`src/rtl/shreg_sequencer.sv`:
```
// -----------------------------------------------------------------------------
// shreg_sequencer
//
// Command sequencer for a 4-bit universal shift register
// (mode 00 hold, 01 shift left, 10 shift right, 11 parallel load).
//
// The sequencer accepts read / shift-left / shift-right / load commands over a
// valid/ready handshake. It drives the register's mode and parallel_in for the
// required number of cycles, then samples parallel_out and returns it over a
// valid/ready response channel. It owns the register exclusively: outside
// command execution reg_mode is always hold (00).
//
// Optional feature: define SHREG_SEQ_CMDBUF_EN to add a one-entry command
// buffer. A buffered command launches on the response handshake edge with no
// IDLE cycle in between.
//
// Parameters:
//   WIDTH  register data width
//   CNT_W  shift-count width (max count 2^CNT_W-1)
//
// Ports:
//   clk, reset         clock, synchronous active-high reset
//   cmd_valid/ready    command handshake
//   cmd_op             00 read, 01 shift left, 10 shift right, 11 load
//   cmd_data           load value
//   cmd_count          shift count N
//   reg_mode           registered mode to the shift register
//   reg_parallel_in    registered parallel data to the shift register
//   reg_parallel_out   contents of the shift register
//   rsp_valid/ready    response handshake
//   rsp_data           register contents after the command
//   busy               high whenever the FSM is not IDLE
// -----------------------------------------------------------------------------
module shreg_sequencer #(
  parameter int WIDTH = 4,
  parameter int CNT_W = 3
) (
  input  logic             clk,
  input  logic             reset,
  input  logic             cmd_valid,
  output logic             cmd_ready,
  input  logic [1:0]       cmd_op,
  input  logic [WIDTH-1:0] cmd_data,
  input  logic [CNT_W-1:0] cmd_count,
  output logic [1:0]       reg_mode,
  output logic [WIDTH-1:0] reg_parallel_in,
  input  logic [WIDTH-1:0] reg_parallel_out,
  output logic             rsp_valid,
  input  logic             rsp_ready,
  output logic [WIDTH-1:0] rsp_data,
  output logic             busy
);

  localparam logic [1:0] S_IDLE    = 2'd0;
  localparam logic [1:0] S_EXEC    = 2'd1;
  localparam logic [1:0] S_CAPTURE = 2'd2;
  localparam logic [1:0] S_RESP    = 2'd3;

  localparam logic [1:0] OP_READ = 2'b00;
  localparam logic [1:0] OP_LOAD = 2'b11;
  localparam logic [1:0] MODE_HOLD = 2'b00;

  logic [1:0]       state;
  logic [CNT_W-1:0] cnt;
  logic             rsp_fire;

  // Command being launched this edge, either straight from the port or from
  // the buffer. take_cmd marks that the port command is consumed directly.
  logic             launch;
  logic             take_cmd;
  logic [1:0]       l_op;
  logic [WIDTH-1:0] l_data;
  logic [CNT_W-1:0] l_cnt;

  assign rsp_fire = rsp_valid & rsp_ready;
  assign busy     = (state != S_IDLE);

`ifdef SHREG_SEQ_CMDBUF_EN
  logic             buf_valid;
  logic [1:0]       buf_op;
  logic [WIDTH-1:0] buf_data;
  logic [CNT_W-1:0] buf_cnt;
  logic             cmd_fire;

  assign cmd_ready = ~buf_valid;
  assign cmd_fire  = cmd_valid & cmd_ready;

  always_comb begin
    launch   = 1'b0;
    take_cmd = 1'b0;
    l_op     = cmd_op;
    l_data   = cmd_data;
    l_cnt    = cmd_count;
    if (state == S_IDLE) begin
      // The buffer is always empty in IDLE, so the port is ready here.
      launch   = cmd_valid;
      take_cmd = cmd_valid;
    end else if (rsp_fire) begin
      if (buf_valid) begin
        launch = 1'b1;
        l_op   = buf_op;
        l_data = buf_data;
        l_cnt  = buf_cnt;
      end else begin
        launch   = cmd_valid;
        take_cmd = cmd_valid;
      end
    end
  end

  // Buffer fills when a command is accepted while the FSM cannot start it,
  // and frees on the edge its command launches. Both cannot coincide because
  // cmd_ready is low while the buffer holds an entry.
  always_ff @(posedge clk) begin
    if (reset) begin
      buf_valid <= 1'b0;
    end else if (launch && !take_cmd) begin
      buf_valid <= 1'b0;
    end else if (cmd_fire && !take_cmd) begin
      buf_valid <= 1'b1;
    end
  end

  always_ff @(posedge clk) begin
    if (cmd_fire && !take_cmd) begin
      buf_op   <= cmd_op;
      buf_data <= cmd_data;
      buf_cnt  <= cmd_count;
    end
  end
`else
  assign cmd_ready = (state == S_IDLE);

  always_comb begin
    launch   = 1'b0;
    take_cmd = 1'b0;
    l_op     = cmd_op;
    l_data   = cmd_data;
    l_cnt    = cmd_count;
    if (state == S_IDLE) begin
      launch   = cmd_valid;
      take_cmd = cmd_valid;
    end
  end
`endif

  // reg_mode is registered from the next state so that it equals the command
  // op for exactly the EXEC cycles and is hold everywhere else.
  always_ff @(posedge clk) begin
    if (reset) begin
      state           <= S_IDLE;
      cnt             <= '0;
      reg_mode        <= MODE_HOLD;
      reg_parallel_in <= '0;
      rsp_valid       <= 1'b0;
      rsp_data        <= '0;
    end else begin
      if (rsp_fire) begin
        rsp_valid <= 1'b0;
      end
      if (launch) begin
        if (l_op == OP_LOAD) begin
          state           <= S_EXEC;
          cnt             <= CNT_W'(1);
          reg_mode        <= OP_LOAD;
          reg_parallel_in <= l_data;
        end else if (l_op != OP_READ && l_cnt != '0) begin
          state    <= S_EXEC;
          cnt      <= l_cnt;
          reg_mode <= l_op;
        end else begin
          // Read and zero-length shifts never disturb the register.
          state    <= S_CAPTURE;
          reg_mode <= MODE_HOLD;
        end
      end else begin
        case (state)
          S_EXEC: begin
            if (cnt == CNT_W'(1)) begin
              state    <= S_CAPTURE;
              reg_mode <= MODE_HOLD;
            end
            // Only decremented while >= 1, so no wrap.
            cnt <= cnt - CNT_W'(1);
          end
          S_CAPTURE: begin
            rsp_data  <= reg_parallel_out;
            rsp_valid <= 1'b1;
            state     <= S_RESP;
          end
          S_RESP: begin
            if (rsp_fire) begin
              state <= S_IDLE;
            end
          end
          default: begin
          end
        endcase
      end
    end
  end

endmodule
```
`config.mk`:
```
export PLATFORM = asap7
export DESIGN_NAME = shreg_sequencer
export DESIGN_NICKNAME = d
export VERILOG_FILES = /design/src/rtl/shreg_sequencer.sv
export SDC_FILE = /design/constraint.sdc
export NUM_CORES = 1
export LEC_CHECK = 0
export ABC_AREA = 1
export BUFFER_PORTS_ARGS = -buffer_cell BUFx4_ASAP7_75t_R
export CAP_MARGIN = 10
export CORE_ASPECT_RATIO = 0.75
export CORE_UTILIZATION = 40
export CORNER = TC
export CTS_CLUSTER_DIAMETER = 20
export DETAILED_ROUTE_END_ITERATION = 10
export GPL_TIMING_DRIVEN = 0
export HOLD_SLACK_MARGIN = 3.0
export MAX_ROUTING_LAYER = M5
export REMOVE_ABC_BUFFERS = 1
export SLEW_MARGIN = 20
export SYNTH_ARGS = -nofsm -noshare
export SYNTH_HDL_FRONTEND = slang
export SYNTH_SLANG_ARGS = --single-unit
```
`constraint.sdc`:
```
# times in ps, capacitances in fF
create_clock -name clk -period 340 [get_ports clk]
set_input_delay 34 -clock clk [delete_from_list [all_inputs] [get_ports clk]]
set_output_delay 34 -clock clk [all_outputs]
set_load 10 [all_outputs]
```
# == Yosys cells after proc, flatten, opt, wreduce, memory -nomap -nowiden ==
# Cells that the tools add are included.
# word_totals
in_bits,17
register_bits,16
output_inout_bits,13
# op_classes
bitwise_logic,2
add_sub_neg,1
n_mux,19
eq_ne,8
reduce_logical,13
# op_table
cell,n
2-bit two-way mux,10
3-bit two-way mux,4
2-bit AND reduction,4
2-bit nonzero test,4
"2-bit == test, second input constant",3
"3-bit inequality test, second input constant",2
2-bit one-hot mux with 3 select lines,1
1-bit two-way mux,4
4-bit nonzero test,1
"3-bit by 1-bit == test with 1-bit output, second input constant",1
"3-bit by 1-bit inequality test with 1-bit output, second input constant",1
3-bit AND reduction,1
3-bit nonzero test,1
"3-bit by 1-bit subtractor with 3-bit output, second input constant",1
"2-bit by 1-bit == test with 1-bit output, second input constant",1
2-bit logical NOT,1
1-bit AND,1
1-bit logical AND,1
1-bit inverter,1

# == Depth between registers and ports, before layout ==
# Gate-level depths: netlist (run 1).
# logic_depth
word_depth,5
mapped_depth,6

# == Least setup slack after synthesis (run 1) ==
# Ideal clock, no wire load.
# synth_path
kind,register -> register
start,register state[0]
end,register cnt[0]
arrival_ps,240.1
path_slack_ps,93.6
path_stages_with_launch,7
synth_period_minus_slack_ps,246.4
required_ps,333.6
cell_sequence,DFFHQNx1 -> NAND2x2 -> NOR2x2 -> NAND2x2 -> OAI21x1 -> NOR2x1 -> NOR2x2
# synth_via
elab_chain_cells,4
# synth_lines
item,line_no,source
from (decl),63,logic [1:0] state;
from (signal assigned),151,state <= S_IDLE;
from (signal assigned),163,state <= S_EXEC;
from (signal assigned),168,state <= S_EXEC;
2-bit logical NOT,140,if (state == S_IDLE) begin
1-bit two-way mux,140,
3-bit by 1-bit inequality test with 1-bit output (no line) or 2-bit nonzero test (tied branches),n/a,
2-bit AND reduction (no line),n/a,
to (signal assigned),169,cnt <= l_cnt;
to (signal assigned),184,cnt <= cnt - CNT_W'(1);
to (decl),64,logic [CNT_W-1:0] cnt;
# Parallel ways exist; a longest one is shown, timed or not.
# A chain may end at the register's enable or synchronous reset.

# == Final worst setup path (run 1) ==
# layout_path
start,register state[0]
end,output port cmd_ready
# layout_via
elab_chain_cells,1
# layout_lines
item,line_no,source
2-bit logical NOT,132,assign cmd_ready = (state == S_IDLE);
to (decl),41,"output logic cmd_ready,"
# No other way between the ends.

==> summary.md, run 1 <==
| Metric | Value |
|---|---|
| CP Cell Sequence | `NAND2x2 -> INVx1 -> BUFx4` |
| WP data required | `slightly above 300 ps` |
| Core Rows | `18` |
| Mapped Area | `~14 sq um` |
| Syn avg cell area | `between 0.1 and 0.15 sq um` |
| End of the worst register-to-register path | `cnt[1]$_SDFFE_PP0P_` |
| Post-synthesis sequential element count | `16` |
| CP Launch Type | `flip-flop` |
| Leakage | `16.1 nW` |
| Crit-path max FO | `5` |
| Final period util | `about 71%` |
| Share of layout cells above drive strength 1 | `39.4%` |
| Hold WC Path Type | `in2reg` |
| Synth area leaders | `DFFHQNx1 (33%), OA21x2 (13%), INVx1 (9.6%)` |
| I/O pin count | `30` |
| # Post-CTS Setup Buffers | `0` |
| R2R depth | `6` |
| Critical R2R Launch | `state[0]$_SDFFE_PP0P_` |
| Maximum VDD drop | `3.04 mV` |
| Buf/Inv on CP | `2` |
| DRT iter0 DRCs | `31` |
| CP delay by family, top | `flip-flops` |
| Power Density | `around 19000 nW/um^2` |
| Antenna Violating Nets Remaining | `0` |
| Core Area | `between 30 and 40 sq um` |
| Post-DP HPWL | `207 um` |
| Rel. slew slack | `roughly two thirds` |
| Hold Path Cell Cnt | `2` |
| Unrepaired setup endpoints after global routing | `false` |
| Endpoints failing hold | `0` |
| CTS sink cnt | `16` |
| Status | `completed` |
| Ant. Diodes | `0` |
| Reg clk slew, reported paths | `roughly 29 ps` |
| Cell Area, Placed | `18.0 sq um` |
| Congestion Overflow GR | `0` |
| # resized after CTS | `0` |
| CTS tree | `built` |
| Multi-input gate area | `around 8.0 sq um` |
| RePlAce Congestion | `about 0.54` |
| Hold Crit Start | `reset` |
| Gr usage total | `~6.8%` |
| Skew final | `3.24 ps` |
| Starting density of the core | `between 40% and 50%` |
| Slowest stage cell on the critical path | `DFFHQNx1` |
| Die width | `about 9 um` |
| Post-synthesis sequential area ratio | `33.0%` |
| Via density | `roughly 5.3` |
| H-tree lvl count | `1` |
| Die footprint | `~63 sq um` |
| CP max stage delay | `between 70 and 80 ps` |
| Crit Path Category | `reg2out` |
| Pre-Repair DR Iteration Count | `2` |
| Largest net degree at the start of global routing | `13` |
| Final Critical Period | `approximately 240 ps` |
| Crit path DAT | `between 200 and 250 ps` |
| Yosys cell types | `16` |
| Hold Path Sink | `reg_mode[1]$_SDFFE_PP0P_` |
| Endpoint type of the worst setup path | `output port` |
| Worst-Skew Late Latency | `roughly 44 ps` |
| Drt wl/cell | `about 1.3 um` |
| Post-synth top area share | `33.0%` |
| Mapped Cells | `between 100 and 150` |
| Fillcell total | `190` |
| Residual DRC | `0` |
| Leading area contributor after synthesis | `DFFHQNx1` |
| Die Y | `7.15 um` |
| Max_cap viols | `0` |
| Worst Tran Pin Value | `roughly 110 ps` |
| Fin. max-slew vios | `0` |
| Clock Path Buffers | `2` |
| Clk Tree Root Cell | `BUFx2` |
| Final #Nets | `173` |
| FF/Latch Area | `around 4.7 sq um` |
| Port Buf Inserts | `29` |
| # setup viols final | `0` |
| Vias in the first global route | `between 900 and 1000` |
| Routed WL | `roughly 240 um` |
| Worst reg2reg setup slack | `between 100 and 150 ps` |
| CTS Buf Count | `3` |
| First-pass GRT wire length | `between 400 and 500 um` |
| Hold_buf cts | `0` |
| Setup TNS | `0 ps` |
| F_max | `about 4200 MHz` |
| Synthesis Warnings | `1` |
| Vias | `1014` |
| Design area | `approximately 18 sq um` |
| Area grow syn2layout | `29.7%` |
| Path length in cells of the critical path | `3` |
[cell type report]
type / count / share of cell area (%)
clock buffers: 4 / 1.83
inverters: 31 / 7.40
multi-input cells: 75 / 43.4
flip-flops and latches: 16 / 25.5
well taps: 36 / 5.73
repair buffers: 29 / 16.1
[Yosys cell counts (all sizes together)]
cell	number
INV	31
NOR2	18
OA21	18
DFFHQN	16
AOI21	11
NAND2	10
OAI21	9
AND2	3
AO21	2
BUF	2
AND3	1
NAND3	1
OAI22	1
XOR2	1
[power breakdown]
| group | total (mW) | leakage [nW] | switching (mW) | internal, mW |
|---|---|---|---|---|
| clock | 0.0324 | 0.341 | 0.0179 | 0.0145 |
| sequential | 0.0996 | 3.59 | 0.0143 | 0.0853 |
| combinational | 0.210 | 12.2 | 0.133 | 0.0766 |
| total | 0.342 | 16.1 | 0.165 | 0.176 |
[registers in the layout, indices dropped and copies added (netlist names)]
| register | flops |
|---|---|
| state | 2 |
| rsp_data | 4 |
| reg_mode | 2 |
| reg_parallel_in | 4 |
| cnt | 3 |
| rsp_valid | 1 |
[logic make-up after synthesis]
family	share of synthesized area (%)
compound gates	31.8
simple gates	23.4
buf+inv	10.6
flops	33.0
xor+xnor	1.14
[metal layers]
metal	share of wire (%)	vias up	routed length [um]	GRT usage, %
M1	-	444	-	-
M2	45	496	108	12.3
M3	39	53	95	8.64
M4	8.7	21	21	2.30
M5	6.2	0	15	2.38
M6	0	0	0	-
M7	0	-	0	-
[cell usage in the layout, fill, tap and decap left out]
cell,n
NAND2x1,8
INVx1,31
OA21x2,18
NOR2x1,14
NAND2x2,2
DFFHQNx1,16
OAI21x1,9
AND2x2,3
AOI21x1,11
NAND3x1,1
AO21x1,2
BUFx4f,1
BUFx4,29
XOR2x2,1
AND3x1,1
BUFx2,3
NOR2x2,4
OAI22x1,1
[metrics by stage]
stage,hold WS (ps),power (mW),util [%],std cells,setup WS [ps]
3_5_place_dp,58.4,0.313,54.4,187,103
5_1_grt,3.58,0.354,55.4,191,91.2
4_1_cts,4.70,0.344,55.4,191,97.5
3_3_place_gp,58.1,0.313,54.4,187,106
6_report,6.01,0.342,55.4,191,99.9
2_1_floorplan,28.7,0.273,-,122,93.6
[worst max path at each step]
stage | start | end | slack [ps]
6_report | state[0]$_SDFFE_PP0P_ | cmd_ready | 100
5_1_grt | state[0]$_SDFFE_PP0P_ | cmd_ready | 91
4_1_cts | state[0]$_SDFFE_PP0P_ | cmd_ready | 97
3_5_place_dp | state[0]$_SDFFE_PP0P_ | cnt[1]$_SDFFE_PP0P_ | 103
3_3_place_gp | state[0]$_SDFFE_PP0P_ | cnt[1]$_SDFFE_PP0P_ | 106
2_1_floorplan | state[0]$_SDFFE_PP0P_ | cnt[0]$_SDFFE_PP0P_ | 94
Power figures use the tool's default switching activity.
==> run 2: changes to the inputs <==
PLACE_DENSITY = 0.67   (was unset)
clock period = 210 ps   (was 340 ps; I/O delays follow)
==> run 2 against run 1 <==
Effect of this change:
- cell count up 8.4%
- sequential power up 61%
- setup slack got worse by 100 ps
- first-iteration DRC count is 97% lower
- combinational power increased by 92%
- count of clock-buffer cells in the layout fell by 1
- clock power grew 30%
- the run now ends with negative setup slack unresolved
- largest cell class unchanged
- utilization grew 5.3 points
- non-clock buffer count increased by 17
- critical path type is now reg2reg
- via count grew 9.4%
- register-to-register slack worse by 110 ps
- power increased by 77%
- highest routed layer unchanged
==> summary.md, run 2 (synthesis gave the netlist of run 1 again) <==
| Metric | Value |
|---|---|
| R2R depth | `6 (unchanged)` |
| Residual DRC | `0 (unchanged)` |
| Fin. max-slew vios | `0 (unchanged)` |
| Hold Path Sink | `rsp_data[1]$_SDFFE_PP0P_` |
| Endpoint type of the worst setup path | `flip-flop` |
| Unrepaired setup endpoints after global routing | `true` |
| Non-filler instance count after layout | `207 (+8.4%)` |
| Endpoints failing hold | `0 (unchanged)` |
| DRT iter0 DRCs | `1 (-97%)` |
| Hold Crit Start | `reg_parallel_out[1]` |
| Drt wl/cell | `1.29 um (+2.6%)` |
| Status | `finished with violations` |
| Design area | `20.1 sq um (+9.6%)` |
| WP data required | `253 ps (-53 ps)` |
| Dpl cells | `187 (unchanged)` |
| Share of layout cells above drive strength 1 | `49.7% (+10 points)` |
| Worst Tran Pin Value | `104 ps (-1.63 ps)` |
| Vias in the first global route | `1074 (+9.3%)` |
| Hold WC Path Type | `in2reg` |
| Antenna Violating Nets Remaining | `0 (unchanged)` |
| Worst reg2reg setup slack | `-0.7 ps (-107 ps)` |
| Worst-Skew Late Latency | `44 ps (about the same)` |
| Rel. slew slack | `67.5% (+0.51 points)` |
| Core Area | `33.1 sq um (unchanged)` |
| Critical Path Source | `state[0]$_SDFFE_PP0P_` |
| Routed wl M4 | `20 um (-4.8%)` |
| Core Util, Final | `60.8% (+5.3 points)` |
| Skew final | `3.21 ps (-0.0283 ps)` |
| Starting density of the core | `42.7% (unchanged)` |
| # setup viols final | `1 (+1)` |
| F_max | `4750 MHz` |
| First-pass GRT wire length | `447 um (+7.5%)` |
| Largest net degree at the start of global routing | `13 (unchanged)` |
| Via density | `5.36 (+0.92%)` |
| Max_cap viols | `0 (unchanged)` |
| CTS tree | `built` |
| I/O pin count | `30 (unchanged)` |
| Port Buf Inserts | `29 (unchanged)` |
| Uppermost layer routed | `M5` |
| Crit-path max FO | `6 (+1)` |
| H-tree lvl count | `1 (unchanged)` |
| Gr usage total | `7.46% (+0.68 points)` |
| M2 wire length | `109 um (+0.93%)` |
| Worst-case setup slack after placement | `-25.6 ps (-129 ps)` |
| Vias | `1109 (+9.4%)` |
| Leakage | `18.5 nW (+15%)` |
| Core Rows | `18 (unchanged)` |
| Setup TNS | `-0.653 ps (-0.653 ps)` |
| CTS Buf Count | `3 (unchanged)` |
| Die footprint | `63.3 sq um (unchanged)` |
| Power Density | `30100 nW/um^2 (+62%)` |
| Clk Tree Root Cell | `BUFx2` |
| PnR Total Power | `0.605 mW (+77%)` |
| Ant. Diodes | `0 (unchanged)` |
| Congestion Overflow GR | `0 (unchanged)` |
| Die Y | `7.15 um (unchanged)` |
| Clock Path Buffers | `2 (unchanged)` |
| Final period util | `100%` |
| Crit path DAT | `254 ps (+48 ps)` |
| Final #Nets | `190 (+9.8%)` |
| Largest regs | `reg_parallel_in (4), rsp_data (4), cnt (3)` |
| Critical R2R Launch | `state[0]$_SDFFE_PP0P_` |
| Crit Path Category | `reg2reg` |
| Worst hold slack | `5.46 ps (-0.541 ps)` |
| Routed WL | `268 um (+11%)` |
| Die width | `8.86 um (unchanged)` |
| Failing checks | `negative setup slack` |
| End of the worst register-to-register path | `cnt[1]$_SDFFE_PP0P_` |
| Detail Route M3 WL | `116 um (+22%)` |
| Area grow syn2layout | `42.2%` |
| Maximum VDD drop | `6.71 mV (+120%)` |
| Post-DP HPWL | `209 um (+0.72%)` |
| Final Critical Period | `211 ps` |
| CTS sink cnt | `16 (unchanged)` |
| Setup WS post-layout | `-0.653 ps (-101 ps)` |
| Reg clk slew, reported paths | `27 ps (-2 ps)` |
| Pre-Repair DR Iteration Count | `4 (+2)` |
| Most frequent cells in the layout | `INVx1 (28), BUFx4 (28), OA21x2 (18)` |
| RePlAce Congestion | `0.520 (-4.3%)` |
| Cell Area, Placed | `18.0 sq um (unchanged)` |
| Hold Path Cell Cnt | `2 (unchanged)` |
| CP Launch Type | `flip-flop` |
==> run 2: cell count changes in the layout (fill, tap and decap cells not counted), sizes merged <==
cell / change
BUF: +16
==> run 2: worst max-delay path by stage <==
stage | endpoint | slack, ps | cells after the start
floorplan | cnt[0]$_SDFFE_PP0P_ | -36 | 6
global placement | cnt[1]$_SDFFE_PP0P_ | -24 | 6
detailed placement | cnt[2]$_SDFFE_PP0P_ | -26 | 6
CTS | cnt[2]$_SDFFE_PP0P_ | 2 | 7
global route | cnt[1]$_SDFFE_PP0P_ | -7 | 6
finish | cnt[1]$_SDFFE_PP0P_ | -0.7 | 6
==> run 2: cell type report <==
type / instances / area, sq um
Inverter: 31 / 1.41
Fill cell: 191 / 13.0
Clock buffer: 3 / 0.219
Tap cell: 36 / 1.05
Multi-Input combinational cell: 75 / 8.21
Timing Repair Buffer: 46 / 4.51
Sequential cell: 16 / 4.69
==> run 2: power breakdown <==
group	switching, mW	total, mW	internal (mW)
Sequential	0.0202	0.160	0.140
Combinational	0.237	0.404	0.166
Clock	0.0271	0.0420	0.0149
==> run 2: timing repair <==
action,4_1_cts,5_1_grt
gates resized for setup,7,4
setup endpoints to repair,13,14
pin swaps,9,8
endpoints found under the hold margin,4,6
hold buffers,1,6
setup buffers,9,1
==> run 2: metal layers <==
layer	vias up	track usage, %
M4	19	2.30
M7	-	-
M3	45	9.83
M6	0	-
M1	477	-
M5	0	3.65
M2	568	12.6
==> run 2: critical path: stages (launching register included) <==
cell and delay, ps:
DFFHQNx2 74, NAND2x2 27, NOR2x2 25, NAND2x2 26, OAI21x1 21, NOR2x1 22, NOR2x2 13
==> run 3: changes to the inputs <==
HOLD_SLACK_MARGIN = 6.0   (was 3.0)
==> run 3 against run 2 <==
Effect of this change:
- the run now ends clean
- clock skew fell by 0.14 ps
- sequential power hardly changed
- global-route usage rose by 0.20 points
==> summary.md, run 3 (synthesis gave the netlist of run 1 again) <==
| Metric | Value |
|---|---|
| CTS tree | `built` |
| Worst hold slack | `9.05 ps (+3.58 ps)` |
| Vias | `1115 (+0.54%)` |
| Routed wl M4 | `19 um (-5.0%)` |
| Unrepaired setup endpoints after global routing | `true` |
| Status | `completed` |
| Sequential power share | `26.4% (about the same)` |
| Max_cap viols | `0 (unchanged)` |
| Clk Tree Root Cell | `BUFx2` |
| Worst reg2reg setup slack | `0.5 ps (about the same)` |
| Clock Path Buffers | `2 (unchanged)` |
| Maximum VDD drop | `6.70 mV (-0.22%)` |
| Largest net degree at the start of global routing | `13 (unchanged)` |
| Starting density of the core | `42.7% (unchanged)` |
| Residual DRC | `0 (unchanged)` |
| R2R depth | `6 (unchanged)` |
| CP Launch Type | `flip-flop` |
| Gr usage total | `7.66% (+0.20 points)` |
| Via density | `5.33 (-0.42%)` |
| Core Rows | `18 (unchanged)` |
| DRT iter0 DRCs | `4 (+3)` |
| End of the worst register-to-register path | `cnt[1]$_SDFFE_PP0P_` |
| # setup viols final | `0 (-1)` |
| Die Y | `7.15 um (unchanged)` |
| F_max | `4770 MHz (+0.55%)` |
| Area grow syn2layout | `43.2%` |
| Largest regs | `reg_parallel_in (4), rsp_data (4), cnt (3)` |
| Endpoint type of the worst setup path | `flip-flop` |
| Fin. max-slew vios | `0 (unchanged)` |
| I/O pin count | `30 (unchanged)` |
| Drt wl/cell | `1.27 um (-2.1%)` |
| Reg clk slew, reported paths | `27 ps (about the same)` |
| Core Area | `33.1 sq um (unchanged)` |
| Routed WL | `265 um (-1.1%)` |
| Vias in the first global route | `1125 (+4.7%)` |
| M2 wire length | `109 um (unchanged)` |
| Final Critical Period | `210 ps (-1.15 ps)` |
| Core Util, Final | `61.2% (+0.44 points)` |
| Port Buf Inserts | `29 (unchanged)` |
| Die footprint | `63.3 sq um (unchanged)` |
| CTS Buf Count | `3 (unchanged)` |
| Crit path DAT | `253 ps (about the same)` |
| Ant. Diodes | `0 (unchanged)` |
| Leakage | `18.6 nW (+0.74%)` |
| Share of layout cells above drive strength 1 | `50.3% (+0.58 points)` |
| Pint | `0.321 mW (+0.14%)` |
| Part of the power in combinational logic | `66.7% (about the same)` |
| H-tree lvl count | `1 (unchanged)` |
| Endpoints failing hold | `0 (unchanged)` |
| Pre-Repair DR Iteration Count | `4 (unchanged)` |
| Rel. slew slack | `68.7% (+1.2 points)` |
| Antenna Violating Nets Remaining | `0 (unchanged)` |
| WP data required | `253 ps (about the same)` |
| Most frequent cells in the layout | `INVx1 (28), BUFx4 (28), OA21x2 (18)` |
| Switching power | `0.285 mW (about the same)` |
| Post-DP HPWL | `209 um (unchanged)` |
| Hold Path Sink | `state[1]$_SDFFE_PP0P_` |
| Hold WC Path Type | `in2reg` |
| Clock power frac | `6.9% (about the same)` |
| Worst Tran Pin Value | `100 ps (-3.71 ps)` |
| First-pass GRT wire length | `462 um (+3.4%)` |
| Fillcell total | `192 (+0.52%)` |
| Die width | `8.86 um (unchanged)` |
| Skew final | `3.07 ps (-0.139 ps)` |
| Hold Path Cell Cnt | `3 (+1)` |
| CTS sink cnt | `16 (unchanged)` |
| Worst-Skew Late Latency | `44 ps (about the same)` |
| Crit-path max FO | `6 (unchanged)` |
| Final #Nets | `192 (+1.1%)` |
| Sw Ratio | `47.0% (about the same)` |
| Congestion Overflow GR | `0 (unchanged)` |
| Crit Path Category | `reg2reg` |
| Hold Crit Start | `reset` |
| Final period util | `99.8% (-0.55 points)` |
| Critical R2R Launch | `state[0]$_SDFFE_PP0P_` |
| RePlAce Congestion | `0.520 (unchanged)` |
| Detail Route M3 WL | `117 um (+0.86%)` |
| Setup TNS | `0 ps (+0.653 ps)` |
| Power Density | `29900 nW/um^2 (-0.65%)` |
## run 3: layout make-up
cell class | count | area, sq um | share of cell area [%]
flip-flops and latches | 16 | 4.69 | 23.2
multi-input cells | 75 | 8.21 | 40.6
well taps | 36 | 1.05 | 5.19
clock buffers | 3 | 0.219 | 1.08
repair buffers | 48 | 4.65 | 23.0
inverters | 31 | 1.41 | 6.99
## run 3: what timing repair did
| action | in CTS | in global routing |
|---|---|---|
| setup buffers | 9 | 1 |
| hold buffers | 9 | 0 |
| endpoints found under the hold margin | 12 | 0 |
| pin swaps | 9 | 8 |
| gates resized for setup | 7 | 4 |
| setup endpoints to repair | 13 | 14 |
## run 3: worst max-delay path by stage
stage / start / endpoint / slack [ps]
2_1_floorplan: state[0]$_SDFFE_PP0P_ / cnt[0]$_SDFFE_PP0P_ / -36
3_3_place_gp: state[0]$_SDFFE_PP0P_ / cnt[1]$_SDFFE_PP0P_ / -24
3_5_place_dp: state[0]$_SDFFE_PP0P_ / cnt[2]$_SDFFE_PP0P_ / -26
4_1_cts: state[1]$_SDFFE_PP0P_ / cnt[2]$_SDFFE_PP0P_ / 2
5_1_grt: state[0]$_SDFFE_PP0P_ / cnt[1]$_SDFFE_PP0P_ / -7
6_report: state[0]$_SDFFE_PP0P_ / cnt[1]$_SDFFE_PP0P_ / 0.5
## run 3: power by group through the flow
stage,Sequential [mW],Clock [mW],Combinational (mW)
2_1_floorplan,0.164,0,0.278
3_3_place_gp,0.165,0,0.340
3_5_place_dp,0.166,0,0.342
4_1_cts,0.160,0.0425,0.396
5_1_grt,0.161,0.0455,0.419
6_report,0.160,0.0419,0.404
## run 3: worst max-delay path, stage by stage (launching register included)
cell      delay, ps
DFFHQNx2         74
NAND2x2          27
NOR2x2           25
NAND2x2          26
OAI21x1          21
NOR2x1           21
NOR2x2           13
## run 3: metal layers
| layer | up-vias | share of wire (%) | track usage [%] |
|---|---|---|---|
| M5 | 0 | 7.5 | 3.65 |
| M6 | 0 | 0 | - |
| M7 | - | 0 | - |
| M3 | 45 | 44 | 10.6 |
| M4 | 21 | 7.2 | 2.23 |
| M1 | 481 | - | - |
| M2 | 568 | 41 | 12.6 |
## run 3: per-stage QoR
step	power, mW	cell area [sq um]	cells	setup WS, ps
global route	0.626	20.2	209	-6.99
floorplan	0.442	14.0	122	-36.4
finish	0.606	20.2	209	0.495
detailed placement	0.508	18.0	187	-25.6
global placement	0.505	18.0	187	-23.6
CTS	0.599	20.0	208	1.78
